**src/rtl/openram_tc_pkg.sv**
```systemverilog
// rtl/openram_tc_pkg.sv - shared constants and types for the WB SRAM access controller
package openram_tc_pkg;

    localparam logic [31:0] DEF_BASE_ADDR = 32'h3000_0000;

    // Register offsets within the 256-byte window
    localparam logic [7:0] OFF_ADDR   = 8'h00;
    localparam logic [7:0] OFF_DIN    = 8'h04;
    localparam logic [7:0] OFF_CTRL   = 8'h08;
    localparam logic [7:0] OFF_DOUT   = 8'h0C;
    localparam logic [7:0] OFF_STATUS = 8'h10;

    // CTRL bit positions; WEB carries the SRAM web level (1 = read, 0 = write)
    localparam int CTRL_GO        = 0;
    localparam int CTRL_WEB       = 1;
    localparam int CTRL_WMASK_LSB = 4;

    // STATUS bit positions
    localparam int STAT_BUSY = 0;
    localparam int STAT_DONE = 1;
    localparam int STAT_ERR  = 2;

    typedef enum logic [1:0] {
        ST_IDLE    = 2'd0,
        ST_DRIVE   = 2'd1,
        ST_WAIT    = 2'd2,
        ST_CAPTURE = 2'd3
    } state_t;

    // Expand four byte selects into a 32-bit bit mask
    function automatic logic [31:0] byte_mask(input logic [3:0] sel);
        return {{8{sel[3]}}, {8{sel[2]}}, {8{sel[1]}}, {8{sel[0]}}};
    endfunction

endpackage

```
**src/rtl/wb_reg_if.sv**
```systemverilog
// rtl/wb_reg_if.sv - WB decode, registered ack, register file with byte-select merging
//
// Ports:
//  clk, resetn             clock, asynchronous active-low reset
//  wbs_*                   Wishbone classic slave interface
//  busy                    access FSM is in DRIVE/WAIT
//  done_set, dout_load     capture-cycle strobes from the access FSM
//  dout_data               SRAM read data to capture into DOUT
//  reg_addr/din/web/wmask  programmed access parameters
//  go                      one-cycle start pulse (accepted GO write)
module wb_reg_if
    import openram_tc_pkg::*;
#(
    parameter logic [31:0] BASE_ADDR  = DEF_BASE_ADDR,
    parameter int          ADDR_WIDTH = 16,
    parameter int          DATA_WIDTH = 32,
    parameter int          NUM_WMASKS = 4
) (
    input  logic                  clk,
    input  logic                  resetn,
    input  logic                  wbs_cyc_i,
    input  logic                  wbs_stb_i,
    input  logic                  wbs_we_i,
    input  logic [3:0]            wbs_sel_i,
    input  logic [31:0]           wbs_adr_i,
    input  logic [31:0]           wbs_dat_i,
    output logic                  wbs_ack_o,
    output logic [31:0]           wbs_dat_o,
    input  logic                  busy,
    input  logic                  done_set,
    input  logic                  dout_load,
    input  logic [DATA_WIDTH-1:0] dout_data,
    output logic [ADDR_WIDTH-1:0] reg_addr,
    output logic [DATA_WIDTH-1:0] reg_din,
    output logic                  reg_web,
    output logic [NUM_WMASKS-1:0] reg_wmask,
    output logic                  go
);

    logic                  hit;
    logic                  is_cfg;
    logic                  lockout;
    logic [7:0]            off;
    logic [31:0]           bmask;
    logic [31:0]           rdata;
    logic [ADDR_WIDTH-1:0] addr_next;
    logic [DATA_WIDTH-1:0] din_next;
    logic [DATA_WIDTH-1:0] reg_dout;
    logic                  done;
    logic                  err;

    // ~ack keeps a held strobe from producing a second ack
    assign hit = wbs_cyc_i & wbs_stb_i & ~wbs_ack_o
               & (wbs_adr_i[31:8] == BASE_ADDR[31:8]);
    assign off    = wbs_adr_i[7:0];
    assign is_cfg = (off == OFF_ADDR) || (off == OFF_DIN) || (off == OFF_CTRL);

    // A pending GO pulse counts as busy so the cycle right after a GO ack
    // cannot slip a config write in before the FSM leaves IDLE.
    assign lockout = busy | go;

    assign bmask     = byte_mask(wbs_sel_i);
    assign addr_next = (reg_addr & ~bmask[ADDR_WIDTH-1:0])
                     | (wbs_dat_i[ADDR_WIDTH-1:0] & bmask[ADDR_WIDTH-1:0]);
    assign din_next  = (reg_din & ~bmask[DATA_WIDTH-1:0])
                     | (wbs_dat_i[DATA_WIDTH-1:0] & bmask[DATA_WIDTH-1:0]);

    always_comb begin
        rdata = '0;
        case (off)
            OFF_ADDR:   rdata[ADDR_WIDTH-1:0] = reg_addr;
            OFF_DIN:    rdata[DATA_WIDTH-1:0] = reg_din;
            OFF_CTRL: begin
                rdata[CTRL_WEB]                         = reg_web;
                rdata[CTRL_WMASK_LSB +: NUM_WMASKS]     = reg_wmask;
            end
            OFF_DOUT:   rdata[DATA_WIDTH-1:0] = reg_dout;
            OFF_STATUS: begin
                rdata[STAT_BUSY] = lockout;
                rdata[STAT_DONE] = done;
                rdata[STAT_ERR]  = err;
            end
            default:    rdata = '0;
        endcase
    end

    always_ff @(posedge clk or negedge resetn) begin
        if (!resetn) begin
            wbs_ack_o <= 1'b0;
            wbs_dat_o <= '0;
            reg_addr  <= '0;
            reg_din   <= '0;
            reg_web   <= 1'b0;
            reg_wmask <= '0;
            reg_dout  <= '0;
            done      <= 1'b0;
            err       <= 1'b0;
            go        <= 1'b0;
        end else begin
            wbs_ack_o <= hit;
            wbs_dat_o <= (hit && !wbs_we_i) ? rdata : '0;
            go        <= 1'b0;
            if (hit && wbs_we_i) begin
                if (is_cfg && lockout) begin
                    err <= 1'b1;
                end else begin
                    case (off)
                        OFF_ADDR: reg_addr <= addr_next;
                        OFF_DIN:  reg_din  <= din_next;
                        OFF_CTRL: begin
                            if (wbs_sel_i[0]) begin
                                go        <= wbs_dat_i[CTRL_GO];
                                reg_web   <= wbs_dat_i[CTRL_WEB];
                                reg_wmask <= wbs_dat_i[CTRL_WMASK_LSB +: NUM_WMASKS];
                            end
                        end
                        OFF_STATUS: begin
                            if (wbs_sel_i[0]) begin
                                if (wbs_dat_i[STAT_DONE]) done <= 1'b0;
                                if (wbs_dat_i[STAT_ERR])  err  <= 1'b0;
                            end
                        end
                        default: ;
                    endcase
                end
            end
            // Placed after the clear so a same-cycle set wins
            if (done_set)  done     <= 1'b1;
            if (dout_load) reg_dout <= dout_data;
        end
    end

endmodule

```
**src/rtl/wb_sram_access_ctrl.sv**
```systemverilog
// rtl/wb_sram_access_ctrl.sv - WB slave running single SRAM port accesses on GO
//
// Ports:
//  clk, resetn     clock, asynchronous active-low reset
//  wbs_*           Wishbone classic slave interface
//  sram_csb/web    SRAM chip select / write enable (active low)
//  sram_wmask      SRAM byte write mask
//  sram_addr/din   SRAM address / write data
//  sram_dout       SRAM read data
//  busy            access in progress
module wb_sram_access_ctrl
    import openram_tc_pkg::*;
#(
    parameter logic [31:0] BASE_ADDR    = DEF_BASE_ADDR,
    parameter int          ADDR_WIDTH   = 16,
    parameter int          DATA_WIDTH   = 32,
    parameter int          NUM_WMASKS   = 4,
    parameter int          SRAM_LATENCY = 1
) (
    input  logic                  clk,
    input  logic                  resetn,
    input  logic                  wbs_cyc_i,
    input  logic                  wbs_stb_i,
    input  logic                  wbs_we_i,
    input  logic [3:0]            wbs_sel_i,
    input  logic [31:0]           wbs_adr_i,
    input  logic [31:0]           wbs_dat_i,
    output logic                  wbs_ack_o,
    output logic [31:0]           wbs_dat_o,
    output logic                  sram_csb,
    output logic                  sram_web,
    output logic [NUM_WMASKS-1:0] sram_wmask,
    output logic [ADDR_WIDTH-1:0] sram_addr,
    output logic [DATA_WIDTH-1:0] sram_din,
    input  logic [DATA_WIDTH-1:0] sram_dout,
    output logic                  busy
);

    localparam logic [3:0] LAT_LOAD = 4'(SRAM_LATENCY - 1);

    state_t                state;
    state_t                state_next;
    logic [3:0]            cnt;
    logic                  web_q;
    logic                  go;
    logic                  done_set;
    logic                  dout_load;
    logic [ADDR_WIDTH-1:0] reg_addr;
    logic [DATA_WIDTH-1:0] reg_din;
    logic                  reg_web;
    logic [NUM_WMASKS-1:0] reg_wmask;

    wb_reg_if #(
        .BASE_ADDR  (BASE_ADDR),
        .ADDR_WIDTH (ADDR_WIDTH),
        .DATA_WIDTH (DATA_WIDTH),
        .NUM_WMASKS (NUM_WMASKS)
    ) u_reg_if (
        .clk        (clk),
        .resetn     (resetn),
        .wbs_cyc_i  (wbs_cyc_i),
        .wbs_stb_i  (wbs_stb_i),
        .wbs_we_i   (wbs_we_i),
        .wbs_sel_i  (wbs_sel_i),
        .wbs_adr_i  (wbs_adr_i),
        .wbs_dat_i  (wbs_dat_i),
        .wbs_ack_o  (wbs_ack_o),
        .wbs_dat_o  (wbs_dat_o),
        .busy       (busy),
        .done_set   (done_set),
        .dout_load  (dout_load),
        .dout_data  (sram_dout),
        .reg_addr   (reg_addr),
        .reg_din    (reg_din),
        .reg_web    (reg_web),
        .reg_wmask  (reg_wmask),
        .go         (go)
    );

    // Decoded from the async-reset state so reset forces csb/web high at once
    assign busy     = (state == ST_DRIVE) || (state == ST_WAIT);
    assign sram_csb = (state != ST_DRIVE);
    assign sram_web = (state == ST_DRIVE) ? web_q : 1'b1;

    always_comb begin
        state_next = state;
        done_set   = 1'b0;
        dout_load  = 1'b0;
        case (state)
            ST_IDLE:    if (go) state_next = ST_DRIVE;
            ST_DRIVE:   state_next = ST_WAIT;
            ST_WAIT:    if (cnt == 4'd0) state_next = ST_CAPTURE;
            ST_CAPTURE: begin
                done_set   = 1'b1;
                dout_load  = web_q;
                state_next = ST_IDLE;
            end
            default:    state_next = ST_IDLE;
        endcase
    end

    always_ff @(posedge clk or negedge resetn) begin
        if (!resetn) begin
            state      <= ST_IDLE;
            cnt        <= '0;
            web_q      <= 1'b1;
            sram_addr  <= '0;
            sram_din   <= '0;
            sram_wmask <= '0;
        end else begin
            state <= state_next;
            if (state == ST_IDLE && go) begin
                sram_addr  <= reg_addr;
                sram_din   <= reg_din;
                web_q      <= reg_web;
                sram_wmask <= reg_web ? '0 : reg_wmask;
            end
            if (state == ST_DRIVE) begin
                cnt <= LAT_LOAD;
            end else if (state == ST_WAIT && cnt != 4'd0) begin
                cnt <= cnt - 4'd1;
            end
        end
    end

endmodule

```
**config.mk**
```make
export PLATFORM = ihp-sg13g2
export DESIGN_NAME = wb_sram_access_ctrl
export DESIGN_NICKNAME = d
export VERILOG_FILES = /design/src/rtl/openram_tc_pkg.sv /design/src/rtl/wb_reg_if.sv /design/src/rtl/wb_sram_access_ctrl.sv
export SDC_FILE = /design/constraint.sdc
export NUM_CORES = 1
export LEC_CHECK = 0
export BUFFER_PORTS_ARGS = -buffer_cell sg13g2_buf_2
export CAP_MARGIN = 10
export CORE_MARGIN = 35
export CORE_UTILIZATION = 28
export CTS_CLUSTER_SIZE = 5
export DETAILED_ROUTE_END_ITERATION = 16
export MAX_ROUTING_LAYER = Metal4
export PLACE_DENSITY = 0.5
export SLEW_MARGIN = 20
export SYNTH_ARGS = -nofsm -noshare
export SYNTH_HDL_FRONTEND = slang
export SYNTH_HIERARCHICAL = 1
export SYNTH_SLANG_ARGS = --single-unit
export TNS_END_PERCENT = 20
```
**constraint.sdc**
```tcl
create_clock -name clk -period 1.42 [get_ports clk]
set_input_delay 0.071 -clock clk [delete_from_list [all_inputs] [get_ports clk]]
set_output_delay 0.071 -clock clk [all_outputs]
set_load 0.005 [all_outputs]
```
==> results of run 1 <==
==> per-stage QoR <==
step	setup WS [ps]	util, %	area, um2	hold WS, ps	instances
final	105	38.5	18800	67.1	929
after global routing	13.1	38.5	18800	45.6	929
after CTS	27.5	38.5	18800	49.3	928
after detailed placement	25.5	32.8	16000	259	795
after global placement	50.6	32.8	16000	262	795
after floorplan	14.7	-	13900	160	545
==> sequential cells by signal, indices dropped and copies added (netlist names), 2 cells and up <==
register and count:
cnt 4, sram_addr 16, sram_din 32, sram_wmask 4
state 2, u_reg_if/reg_addr 16, u_reg_if/reg_din 32, u_reg_if/reg_dout 32
u_reg_if/reg_wmask 4, u_reg_if/wbs_dat_o 32
==> cell type report <==
type / instances / area [um2]
sequential: 180 / 8820
clock inverter: 12 / 65.3
multi-input combinational: 323 / 4510
timing repair buffer: 357 / 3850
clock buffer: 49 / 1500
inverter: 8 / 43.5
fill: 2978 / 30000
==> worst max path at each step <==
stage	from	endpoint	slack (ps)	cells past startpoint
final	state[0]	u_reg_if/reg_addr[8]	100	8
after CTS	state[0]	u_reg_if/reg_addr[13]	30	8
after floorplan	state[1]	u_reg_if/reg_addr[10]	10	9
after detailed placement	state[0]	u_reg_if/reg_addr[10]	30	8
after global placement	wbs_adr_i[13]	u_reg_if/reg_din[17]	50	8
after global routing	state[1]	u_reg_if/reg_addr[8]	10	8
==> power groups by stage <==
stage / registers (mW) / clock network (mW) / logic, mW
2_1_floorplan: 6.94 / 0 / 0.102
3_3_place_gp: 6.94 / 0 / 0.352
3_5_place_dp: 6.94 / 0 / 0.350
4_1_cts: 6.87 / 5.09 / 0.486
5_1_grt: 6.87 / 5.31 / 0.524
6_report: 6.88 / 5.01 / 0.483
==> synth_stat cells, drive strengths merged (3+ instances only) <==
cell / n
dfrbpq: 180
mux2: 150
buf: 34
nor2: 32
and2: 24
a21oi: 22
a22oi: 14
nand2: 11
nor2b: 10
inv: 8
nand3: 8
nand4: 7
nor3: 7
nor4: 6
nand2b: 5
and4: 4
mux4: 4
or2: 4
or3: 4
or4: 4
o21ai: 3
==> worst min-delay path, cell delays in order <==
cell	delay [ps]
sg13g2_buf_2	60
sg13g2_and2_1	100
sg13g2_nand4_1	60
sg13g2_a21o_1	100
==> logic make-up (layout without fill, tap and decap cells) <==
logic type      after synthesis  in the layout  share of synthesized area (%)
simple gates                128            128                           8.73
buf+inv                      42            426                           4.34
flops                       180            180                           63.3
compound gates               41             41                           2.90
mux                         154            154                           20.7
==> metal layers <==
metal,vias to the layer above,wire (um)
Metal1,2840,-
Metal2,2481,18300
Metal3,22,16700
Metal4,0,210
Metal5,-,0
==> repair_timing <==
action / 4_1_cts / 5_1_grt
hold buffers: 72 / 0
setup buffers: 0 / 1
endpoints found under the setup margin: 0 / 47
hold endpoints to repair: 92 / 0
gates resized for setup: 0 / 4
==> results.env, run 1 <==
OUTCOME='finished, violations left'
VIOLATIONS='max-fanout violations'
CRITPATHKIND='reg -> reg'
SKEW_PS=6.29
WORST_R2R_ENDPOINT='u_reg_if/reg_addr[8]'
RELATIVE_SLEW_SLACK_PCT=88.5
SHARE_COMB_OF_TOTAL_POWER_PCT=3.9
USE_METAL4_PCT=0
PLACE_CONGESTION=0.707
GRT_METAL2_USE_PCT=12.3
POSTSYNTHCELLCOUNT=545
IO_PINS=193
ANTENNADIODECOUNT=0
SETUP_VIOL=0
SYNTH.FF_LATCH_COUNT=180
TIMING.CRITICAL_PATH.BUF_INV=1
POWER_FRAC_SEQ_PCT=55.6
DRCVIOLATIONCOUNT=0
SWITCHING_FRACTION_OF_TOTAL_POWER_PCT=15.1
CLK-INSERTION-DELAY-LATE_PS=370
FLOW.AREA_GROWTH_FROM_SYNTHESIS_PCT=35.0
FIRST_GLOBAL_VIAS=6149
POWER.INTERNAL_mW=10.5
FINISH.NET_COUNT=1024
TIMING.FINAL.CRIT_SHARE_PCT=92.6
FIRST_PASS_GRT_WIRE_LENGTH_UM=49400
STARTPOINT_TYPE='flop'
INITIAL_UTILIZATION_PCT=28.5
DIE_W_UM=293
RR_WORST_DEPTH=8
SWITCHING_POWER_OF_THE_NETS_mW=1.86
CLOCKROOTBUFFER='sg13g2_buf_8'
FINAL_CELL_MIX='sg13g2_buf_2, sg13g2_dfrbpq_1, sg13g2_mux2_1'
FINAL-HOLD-VIOLATION-COUNT=0
CTS_SINKS=180
DIE_HEIGHT_UM=293
WORST_SETUP_HOLD_PATH_CLK_SLEW_PS=30
PORT_BUFFERS=192
CTSHTREEMAXLEVEL=5
IR_DROP_uV=10000
TIMING.HOLD.WORST.CLASS='in -> reg'
TIGHTESTPINTRANSITION_PS=289
YS_TYPES=32
GRT_MOST_USED_LAYER='Metal2'
VIAS=5343
POST_SYNTH_INSTANCE_AREA_UM2=13900
GRT_SETUP_UNREPAIRED='false'
SYNTHDOMINANTCELLAREASHARE_PCT=63.3
GRT_OVERFLOW=0
COMMONEST_NON_FILL_NON_TAP_CELL_IN_THE_LAYOUT='sg13g2_buf_2'
TIMING.CRITICAL_PATH.ARRIVAL_PS=1570
CRITPATHCAPTURETYPE='flop'
DIE_AREA_UM2=85800
NWELLTAPS=0
ANTENNA_FOUND_INITIAL=0
CTS_TREE='done'
CP.REQUIRED_PS=1670
DRIVE_GT1_SHARE_PCT=30.9
POWER.DENSITY_nW_PER_UM2=658
POST-DP-HPWL_UM=28100
SYN_NETS=650
SYNTH.AREA.TOP_CELLS='sg13g2_dfrbpq_1, sg13g2_mux2_1, sg13g2_buf_16, sg13g2_nor2_1, sg13g2_and2_1'
ROUTEDWLPERCELL_UM=37.8
TIMING.REG2REG.SETUP_SLACK_PS=100
DRT-INITIAL-DRC-COUNT=149
CRITICAL-PATH-TOP-DELAY-FAMILY='simple AND/OR/NAND/NOR gates'
CTS_INSERTED_BUFFERS=49
FINALWIRELENGTH_UM=35100
HOLD_END='u_reg_if/done'
COREAREA_UM2=48800
WORSTPATHMAXFANOUT=8
SYNTH_TOP_FLOP_CELL='sg13g2_dfrbpq_1'
VIASPERCELL=5.75
CLOCK_POWER_SHARE_PCT=40.5
REG2REG_LAUNCH_POINT='state[0]'
P_LEAK_nW=2020
FIN_CRIT_PS=1320
DRTPASS1ITERATIONS=6
MAX_CLOCK_BUF_DEPTH=3
YOSYSTOPAREACELL='sg13g2_dfrbpq_1'
SYNTHESIS.AREA_PER_INSTANCE_UM2=25.5
SYNTH-WARNING-COUNT=4
POST-LAYOUT-TOTAL-POWER_mW=12.4
MAXCAP_VIOL_COUNT=0
METAL3_USAGE_PCT=9.16
TIMING.HOLD.WORST.START='wbs_sel_i[0]'
DRV_FANOUT=1
LARGEST_NET_DEGREE_AT_THE_START_OF_GLOBAL_ROUTING=17
CRITPATHSLOWESTCELL='sg13g2_or4_1'
NUM_ROWS=58
SEQUENCE_OF_CELLS_ON_THE_CRITICAL_PATH='nand2b_1 > nand2_2 > nor2_2 > and4_1 > nand3_1 > or4_1 > buf_8 > mux2_1'
FMAX_MHz=760
ANT_NETS=0
DRV_SLEW=0
FINAL.SETUP.TNS_PS=0
GROUTE.USAGE.OVERALL_PCT=7.30
SLOWEST_DELAY_PS=220
YOSYSSEQAREASHARE_PCT=63.3
MIN_PATH_CELLS=4
Note: power is estimated with default switching activity, not from simulation.
==> run 2, diff against run 1 <==
- ABC_AREA: default -> 1
- PLACE_DENSITY: 0.5 -> 0.49
- clock period: 1.42 -> 1.09 ns (I/O delays scaled with it)
==> run 2 against run 1 <==
The flow finishes with violations (max-fanout violations, negative setup slack). Final area up 10%. Die area is 6.5% higher. Sequential power rose by 30%. Clock-buffer cell count rose by 1. Routed wire length is 14% higher. Worst hold slack worse by 31 ps. Setup slack lost 180 ps. Critical path depth rose by 4. Non-clock buffer count grew 58. Global-route usage is 0.64 points higher. Synthesized cell count increased by 34%. Register-to-register slack worse by 180 ps. Critical path type unchanged. Largest power group unchanged. Highest routed layer unchanged.
==> results.env, run 2 <==
SKEW_PS=7.16
CPMOSTUSEDCELL='sg13g2_nand2_2'
POST_SYNTH_INSTANCE_AREA_UM2=15100
FINALWIRELENGTH_UM=40100
TIGHTESTPINTRANSITION_PS=232
FIN_CRIT_PS=1160
ROUTEDWLPERCELL_UM=34.5
VIOLATIONS='max-fanout violations, negative setup slack'
MIN_PATH_CELLS=6
LAYOUT.FILLER_CELLS=3254
SLOWEST_DELAY_PS=200
CTS_SINKS=180
TIMING.REG2REG.SETUP_SLACK_PS=-70
FIRST_GLOBAL_VIAS=7328
FINISH.NET_COUNT=1257
CRITPATHCAPTURETYPE='flop'
FIRST_PASS_GRT_WIRE_LENGTH_UM=57600
ANT_NETS=0
CTSHTREEMAXLEVEL=5
RELATIVE_SLEW_SLACK_PCT=90.8
SYNTH-WARNING-COUNT=4
ANTENNADIODECOUNT=0
GROUTE.USAGE.OVERALL_PCT=7.94
TIMING.CRITICAL_PATH.BUF_INV=5
TIMING.HOLD.WORST.START='wbs_adr_i[2]'
SETUP_VIOL=53
DIE_HEIGHT_UM=302
SYNTH_TOP_FLOP_CELL='sg13g2_dfrbpq_1'
YS_TYPES=29
POST-DP-HPWL_UM=32200
DIE_AREA_UM2=91400
CP.REQUIRED_PS=1340
RR_WORST_DEPTH=12
POST-ROUTE-UTIL_PCT=39.4
DRIVE_GT1_SHARE_PCT=41.0
WORST_SETUP_HOLD_PATH_CLK_SLEW_PS=30
YOSYSTOPAREACELL='sg13g2_dfrbpq_1'
FINAL_CELL_MIX='sg13g2_buf_2, sg13g2_dfrbpq_1, sg13g2_nand2_2, sg13g2_nand2_1, sg13g2_mux2_1'
SYN_NETS=837
POST-SYNTH-TOP-COUNT-CELL='sg13g2_dfrbpq_1'
POSTSYNTHCELLCOUNT=732
TIMING.FINAL.CRIT_SHARE_PCT=107
COREAREA_UM2=52600
P_LEAK_nW=2150
TIMING.CRITICAL_PATH.ARRIVAL_PS=1410
CTS_INSERTED_BUFFERS=49
DRV_FANOUT=1
SYNTH.FF_LATCH_COUNT=180
PLACE_CONGESTION=0.681
CRITPATHKIND='reg -> reg'
MAX_CLOCK_BUF_DEPTH=3
DRT-INITIAL-DRC-COUNT=240
CLOCKROOTBUFFER='sg13g2_buf_8'
SYNTHDOMINANTCELLAREASHARE_PCT=58.3
REG2REG_LAUNCH_POINT='state[1]'
GRT_SETUP_UNREPAIRED='true'
GRT_OVERFLOW=0
POWER.DENSITY_nW_PER_UM2=783
OUTCOME='finished, violations left'
SYNTH.AREA.TOP_CELLS='sg13g2_dfrbpq_1, sg13g2_mux2_1, sg13g2_nand2_2, sg13g2_nand2_1, sg13g2_nand4_1'
DRV_SLEW=0
DIE_W_UM=302
WORST_R2R_ENDPOINT='u_reg_if/reg_din[11]'
PORT_BUFFERS=192
CRITPATHSLOWESTCELL='sg13g2_dfrbpq_2'
ANTENNA_FOUND_INITIAL=0
IO_PINS=193
VIASPERCELL=5.59
LARGEST_NET_DEGREE_AT_THE_START_OF_GLOBAL_ROUTING=17
WORSTPATHMAXFANOUT=8
NWELLTAPS=0
FLOW.AREA_GROWTH_FROM_SYNTHESIS_PCT=37.0
IR_DROP_uV=17000
SEQUENCE_OF_CELLS_ON_THE_CRITICAL_PATH='inv_4 > nor2_2 > inv_2 > nand2_2 > nor2_2 > inv_2 > nor3_2 > buf_4 > nand4_1 > buf_4 > nand2_2 > nand2_2'
FMAX_MHz=861
CLK-INSERTION-DELAY-LATE_PS=380
AREA_USED_BY_MULTI_INPUT_COMBINATIONAL_LOGIC_UM2=5290
STARTPOINT_TYPE='flop'
CRITICAL-PATH-TOP-DELAY-FAMILY='simple AND/OR/NAND/NOR gates'
PLACEMENT.CELL_AREA_UM2=17900
VIAS=6497
MAXCAP_VIOL_COUNT=0
YOSYS-TOP-CELLS-COUNT='sg13g2_dfrbpq_1, sg13g2_nand2_1, sg13g2_mux2_1, sg13g2_nand2_2, sg13g2_nand4_1'
LAYOUT_SETUP_WS_PS=-71.1
NUM_ROWS=60
INITIAL_UTILIZATION_PCT=28.7
DRTPASS1ITERATIONS=4
POST-LAYOUT-TOTAL-POWER_mW=16.2
AREA.SEQUENTIAL_UM2=8820
DRCVIOLATIONCOUNT=0
CTS_TREE='done'
SYNTHESIS.AREA_PER_INSTANCE_UM2=20.6
YOSYSSEQAREASHARE_PCT=58.3
COMMONEST_NON_FILL_NON_TAP_CELL_IN_THE_LAYOUT='sg13g2_buf_2'
TIMING.HOLD.WORST.CLASS='in -> reg'
LAYOUT.CELL_AREA.NON_FILLER_UM2=20700
HOLD_END='u_reg_if/go'
FINAL-HOLD-VIOLATION-COUNT=0
-- run 2: changes by cell type after synthesis, sizes merged, moves of 6 or more --
cell	delta
a22oi	+19
nand2	+153
and2	-23
nor2	+40
inv	+29
nand4	+47
nor4	-6
buf	+12
o21ai	+8
mux2	-70
-- run 2: how the worst max path moves through the flow --
stage                     slack, ps                   end  depth (start not counted)      from
after global placement          -90  u_reg_if/reg_din[13]                         11  state[1]
after CTS                      -110  u_reg_if/reg_din[11]                         12  state[1]
after global routing           -180  u_reg_if/reg_din[25]                         12  state[1]
after floorplan                 -30   u_reg_if/reg_din[4]                         12  state[0]
after detailed placement       -140  u_reg_if/reg_din[15]                         12  state[1]
final                           -70  u_reg_if/reg_din[11]                         12  state[1]
-- run 2: repair_timing --
action	in CTS	in global routing
setup buffers	4	4
endpoints found under the hold margin	91	0
pin swaps	22	18
hold buffers	67	0
setup endpoints to repair	58	77
resized for setup	3	20
-- run 2: cells by family (layout without fill, tap and decap cells) --
group	Yosys count	count (layout)	share of synthesized area, %
xor+xnor	2	2	0.192
mux	80	80	9.60
simple gates	323	323	20.2
flops	180	180	58.3
buf+inv	83	514	6.95
compound gates	64	64	4.70
-- run 2: power by group --
group	internal, mW	switching [mW]
Clock	4.40	2.19
Sequential	8.95	0.00760
Combinational	0.345	0.308
-- run 2: final cells by class --
type,instances,share of cell area [%]
clock inverter,12,0.315
inverter,37,1.10
multi-input combinational,469,25.6
clock buffer,50,7.30
timing repair buffer,415,23.1
sequential,180,42.6
-- run 2: metal layers --
metal   part of all wire, %  global-route usage (%)  vias to the layer above  routed length (um)
Metal3                   48                    9.98                       23               19200
Metal4                 0.25                  0.0654                        0                  99
Metal1                    -                       -                     3484                   -
Metal5                    0                       -                        -                   0
Metal2                   52                    13.3                     2990               20800
-- run 2: through the flow --
stage	instances	TNS [ps]	hold WS [ps]	worst slack, ps
2_1_floorplan	732	-1240	143	-34.5
3_3_place_gp	1025	-4920	235	-94.3
3_5_place_dp	1026	-6400	238	-137
4_1_cts	1159	-3640	2.15	-108
5_1_grt	1163	-8620	15.2	-179
6_report	1163	-2510	36.4	-71.1
-- run 2: worst min-delay path: stages --
cell and delay, ps:
sg13g2_buf_2 70, sg13g2_nor2_1 50, sg13g2_nand2_2 60, sg13g2_nor2_2 50, sg13g2_nand2_2 50, sg13g2_nor2b_1 30
==> run 3, diff against run 2 <==
- REMOVE_ABC_BUFFERS: default -> 1
==> run 3 against run 2 <==
The flow still finishes with violations (max-fanout violations, negative setup slack). Utilization up 0.74 points. Critical path depth increased by 1. First-iteration DRC count rose by 22%. Clock-buffer cell count down 1. Non-clock buffer count is 15 higher. Sequential share of layout area is 0.78 points lower. Critical path type unchanged. Largest power group unchanged.
==> results.env, run 3 (synthesis gave the netlist of run 2 again) <==
FINAL_CELL_MIX='sg13g2_buf_2, sg13g2_dfrbpq_1, sg13g2_nand2_2'
TIMING.CRITICAL_PATH.ARRIVAL_PS=1510
TIMING.CRITICAL_PATH.BUF_INV=6
LARGEST_NET_DEGREE_AT_THE_START_OF_GLOBAL_ROUTING=17
FIN_CRIT_PS=1250
DP.CELLS=1024
WORSTPATHMAXFANOUT=8
SLOWEST_DELAY_PS=200
P_LEAK_nW=2130
CLOCKROOTBUFFER='sg13g2_buf_8'
CRITICAL-PATH-TOP-DELAY-FAMILY='buffers and inverters'
FINALWIRELENGTH_UM=40900
TIGHTESTPINTRANSITION_PS=317
DIE_AREA_UM2=91400
DIE_W_UM=302
RELATIVE_SLEW_SLACK_PCT=87.3
IR_DROP_uV=14400
NWELLTAPS=0
CTS_SINKS=180
VIOLATIONS='max-fanout violations, negative setup slack'
METAL3ROUTEDLENGTH_UM=19300
SKEW_PS=14.0
POWER.DENSITY_nW_PER_UM2=768
PORT_BUFFERS=192
DRV_SLEW=0
ROUTEDWLPERCELL_UM=34.8
LAYOUT.CELL_AREA.NON_FILLER_UM2=21100
GRT_SETUP_UNREPAIRED='true'
CLK-INSERTION-DELAY-LATE_PS=380
PLACE_CONGESTION=0.674
CTS_INSERTED_BUFFERS=49
DRIVE_GT1_SHARE_PCT=43.0
FINISH.NET_COUNT=1272
TIMING.FINAL.CRIT_SHARE_PCT=115
FLOW.AREA_GROWTH_FROM_SYNTHESIS_PCT=39.5
POST-LAYOUT-TOTAL-POWER_mW=16.2
GROUTE.USAGE.OVERALL_PCT=8.10
COREAREA_UM2=52600
LAYOUT_SETUP_WS_PS=-159
STARTPOINT_TYPE='flop'
DRT-INITIAL-DRC-COUNT=292
COMMONEST_NON_FILL_NON_TAP_CELL_IN_THE_LAYOUT='sg13g2_buf_2'
NUM_ROWS=60
CTS_TREE='done'
MAX_CLOCK_BUF_DEPTH=3
TIMING.HOLD.WORST.CLASS='in -> reg'
WL_METAL2_UM=21300
CPMOSTUSEDCELL='sg13g2_nand2_2'
FINAL-HOLD-VIOLATION-COUNT=0
FIRST_PASS_GRT_WIRE_LENGTH_UM=58900
PLACEMENT.CELL_AREA_UM2=18000
DRV_FANOUT=1
CTSHTREEMAXLEVEL=5
MAXCAP_VIOL_COUNT=0
FMAX_MHz=801
VIASPERCELL=5.64
VIAS=6638
WL_METAL4_UM=356
DRTPASS1ITERATIONS=4
DRCVIOLATIONCOUNT=0
SETUP_VIOL=86
ANTENNA_FOUND_INITIAL=0
FIRST_GLOBAL_VIAS=7514
OUTCOME='finished, violations left'
CRITPATHCAPTURETYPE='flop'
CP.REQUIRED_PS=1350
SEQUENCE_OF_CELLS_ON_THE_CRITICAL_PATH='inv_4 > nor2_2 > inv_2 > nand2_2 > nor2_2 > inv_2 > nor3_2 > buf_8 > buf_8 > nand4_1 > buf_4 > nand2_2 > nand2_2'
POST-DP-HPWL_UM=32300
GRT_OVERFLOW=0
ANT_NETS=0
WORST_SETUP_HOLD_PATH_CLK_SLEW_PS=30
ANTENNADIODECOUNT=0
CRITPATHKIND='reg -> reg'
STDCELL_COUNT=1177
IO_PINS=193
CRITPATHSLOWESTCELL='sg13g2_dfrbpq_2'
INITIAL_UTILIZATION_PCT=28.7
LAYOUT.FILLER_CELLS=3224
POST-ROUTE-UTIL_PCT=40.1
DIE_HEIGHT_UM=302
## run 3: worst paths after layout
path	slack (ps)	endpoint	startpoint	cells after the start
worst max-delay path	-160	u_reg_if/reg_din[28]	state[0]	13
min in group asynchronous	70	u_reg_if/wbs_dat_o[13]	resetn	2
max in group asynchronous	690	u_reg_if/reg_din[16]	resetn	3
worst min register to register	290	cnt[3]	cnt[3]	1
worst min-delay path	60	u_reg_if/done	wbs_sel_i[0]	5
worst max register to register	-160	u_reg_if/reg_din[28]	state[0]	13
## run 3: cell type report
type                       instances  area, um2  share of cell area, %
clock buffer                      49       1500                   7.13
clock inverter                    12       65.3                  0.310
inverter                          37        223                   1.06
multi-input combinational        469       5340                   25.3
sequential                       180       8820                   41.8
timing repair buffer             430       5140                   24.4
## run 3: power breakdown
| part | switching, mW | internal [mW] | total (mW) |
|---|---|---|---|
| combinational | 0.323 | 0.367 | 0.690 |
| clock | 2.16 | 4.39 | 6.55 |
| sequential | 0.00719 | 8.95 | 8.96 |
| total | 2.49 | 13.7 | 16.2 |
## run 3: layer usage
metal / part of all wire [%] / up-vias / track usage, %
Metal1: - / 3504 / -
Metal2: 52 / 3079 / 13.7
Metal3: 47 / 55 / 10.0
Metal4: 0.87 / 0 / 0.0794
Metal5: 0 / - / -
## run 3: through the flow
step           TNS (ps)  hold WS, ps  setup WS [ps]
2_1_floorplan   -129970          145          -1220
3_3_place_gp     -10650          234           -242
3_5_place_dp     -13910          237           -305
4_1_cts           -4150         24.2           -112
5_1_grt          -14430         43.3           -237
6_report          -6640         57.6           -159
## run 3: worst reg2reg max path, stage delays in order (launching register included)
cell and delay [ps]:
sg13g2_dfrbpq_2 200, sg13g2_inv_4 40, sg13g2_nor2_2 40, sg13g2_inv_2 40, sg13g2_nand2_2 70, sg13g2_nor2_2 70, sg13g2_inv_2 50, sg13g2_nor3_2 130
sg13g2_buf_8 130, sg13g2_buf_8 70, sg13g2_nand4_1 80, sg13g2_buf_4 140, sg13g2_nand2_2 40, sg13g2_nand2_2 40
## run 3: what timing repair did
item                                    4_1_cts  5_1_grt
setup buffers                                24        8
pin swaps                                    48       19
gates resized for setup                      31       18
hold buffers                                 67        0
endpoints found under the setup margin      104      160
endpoints found under the hold margin        87        0
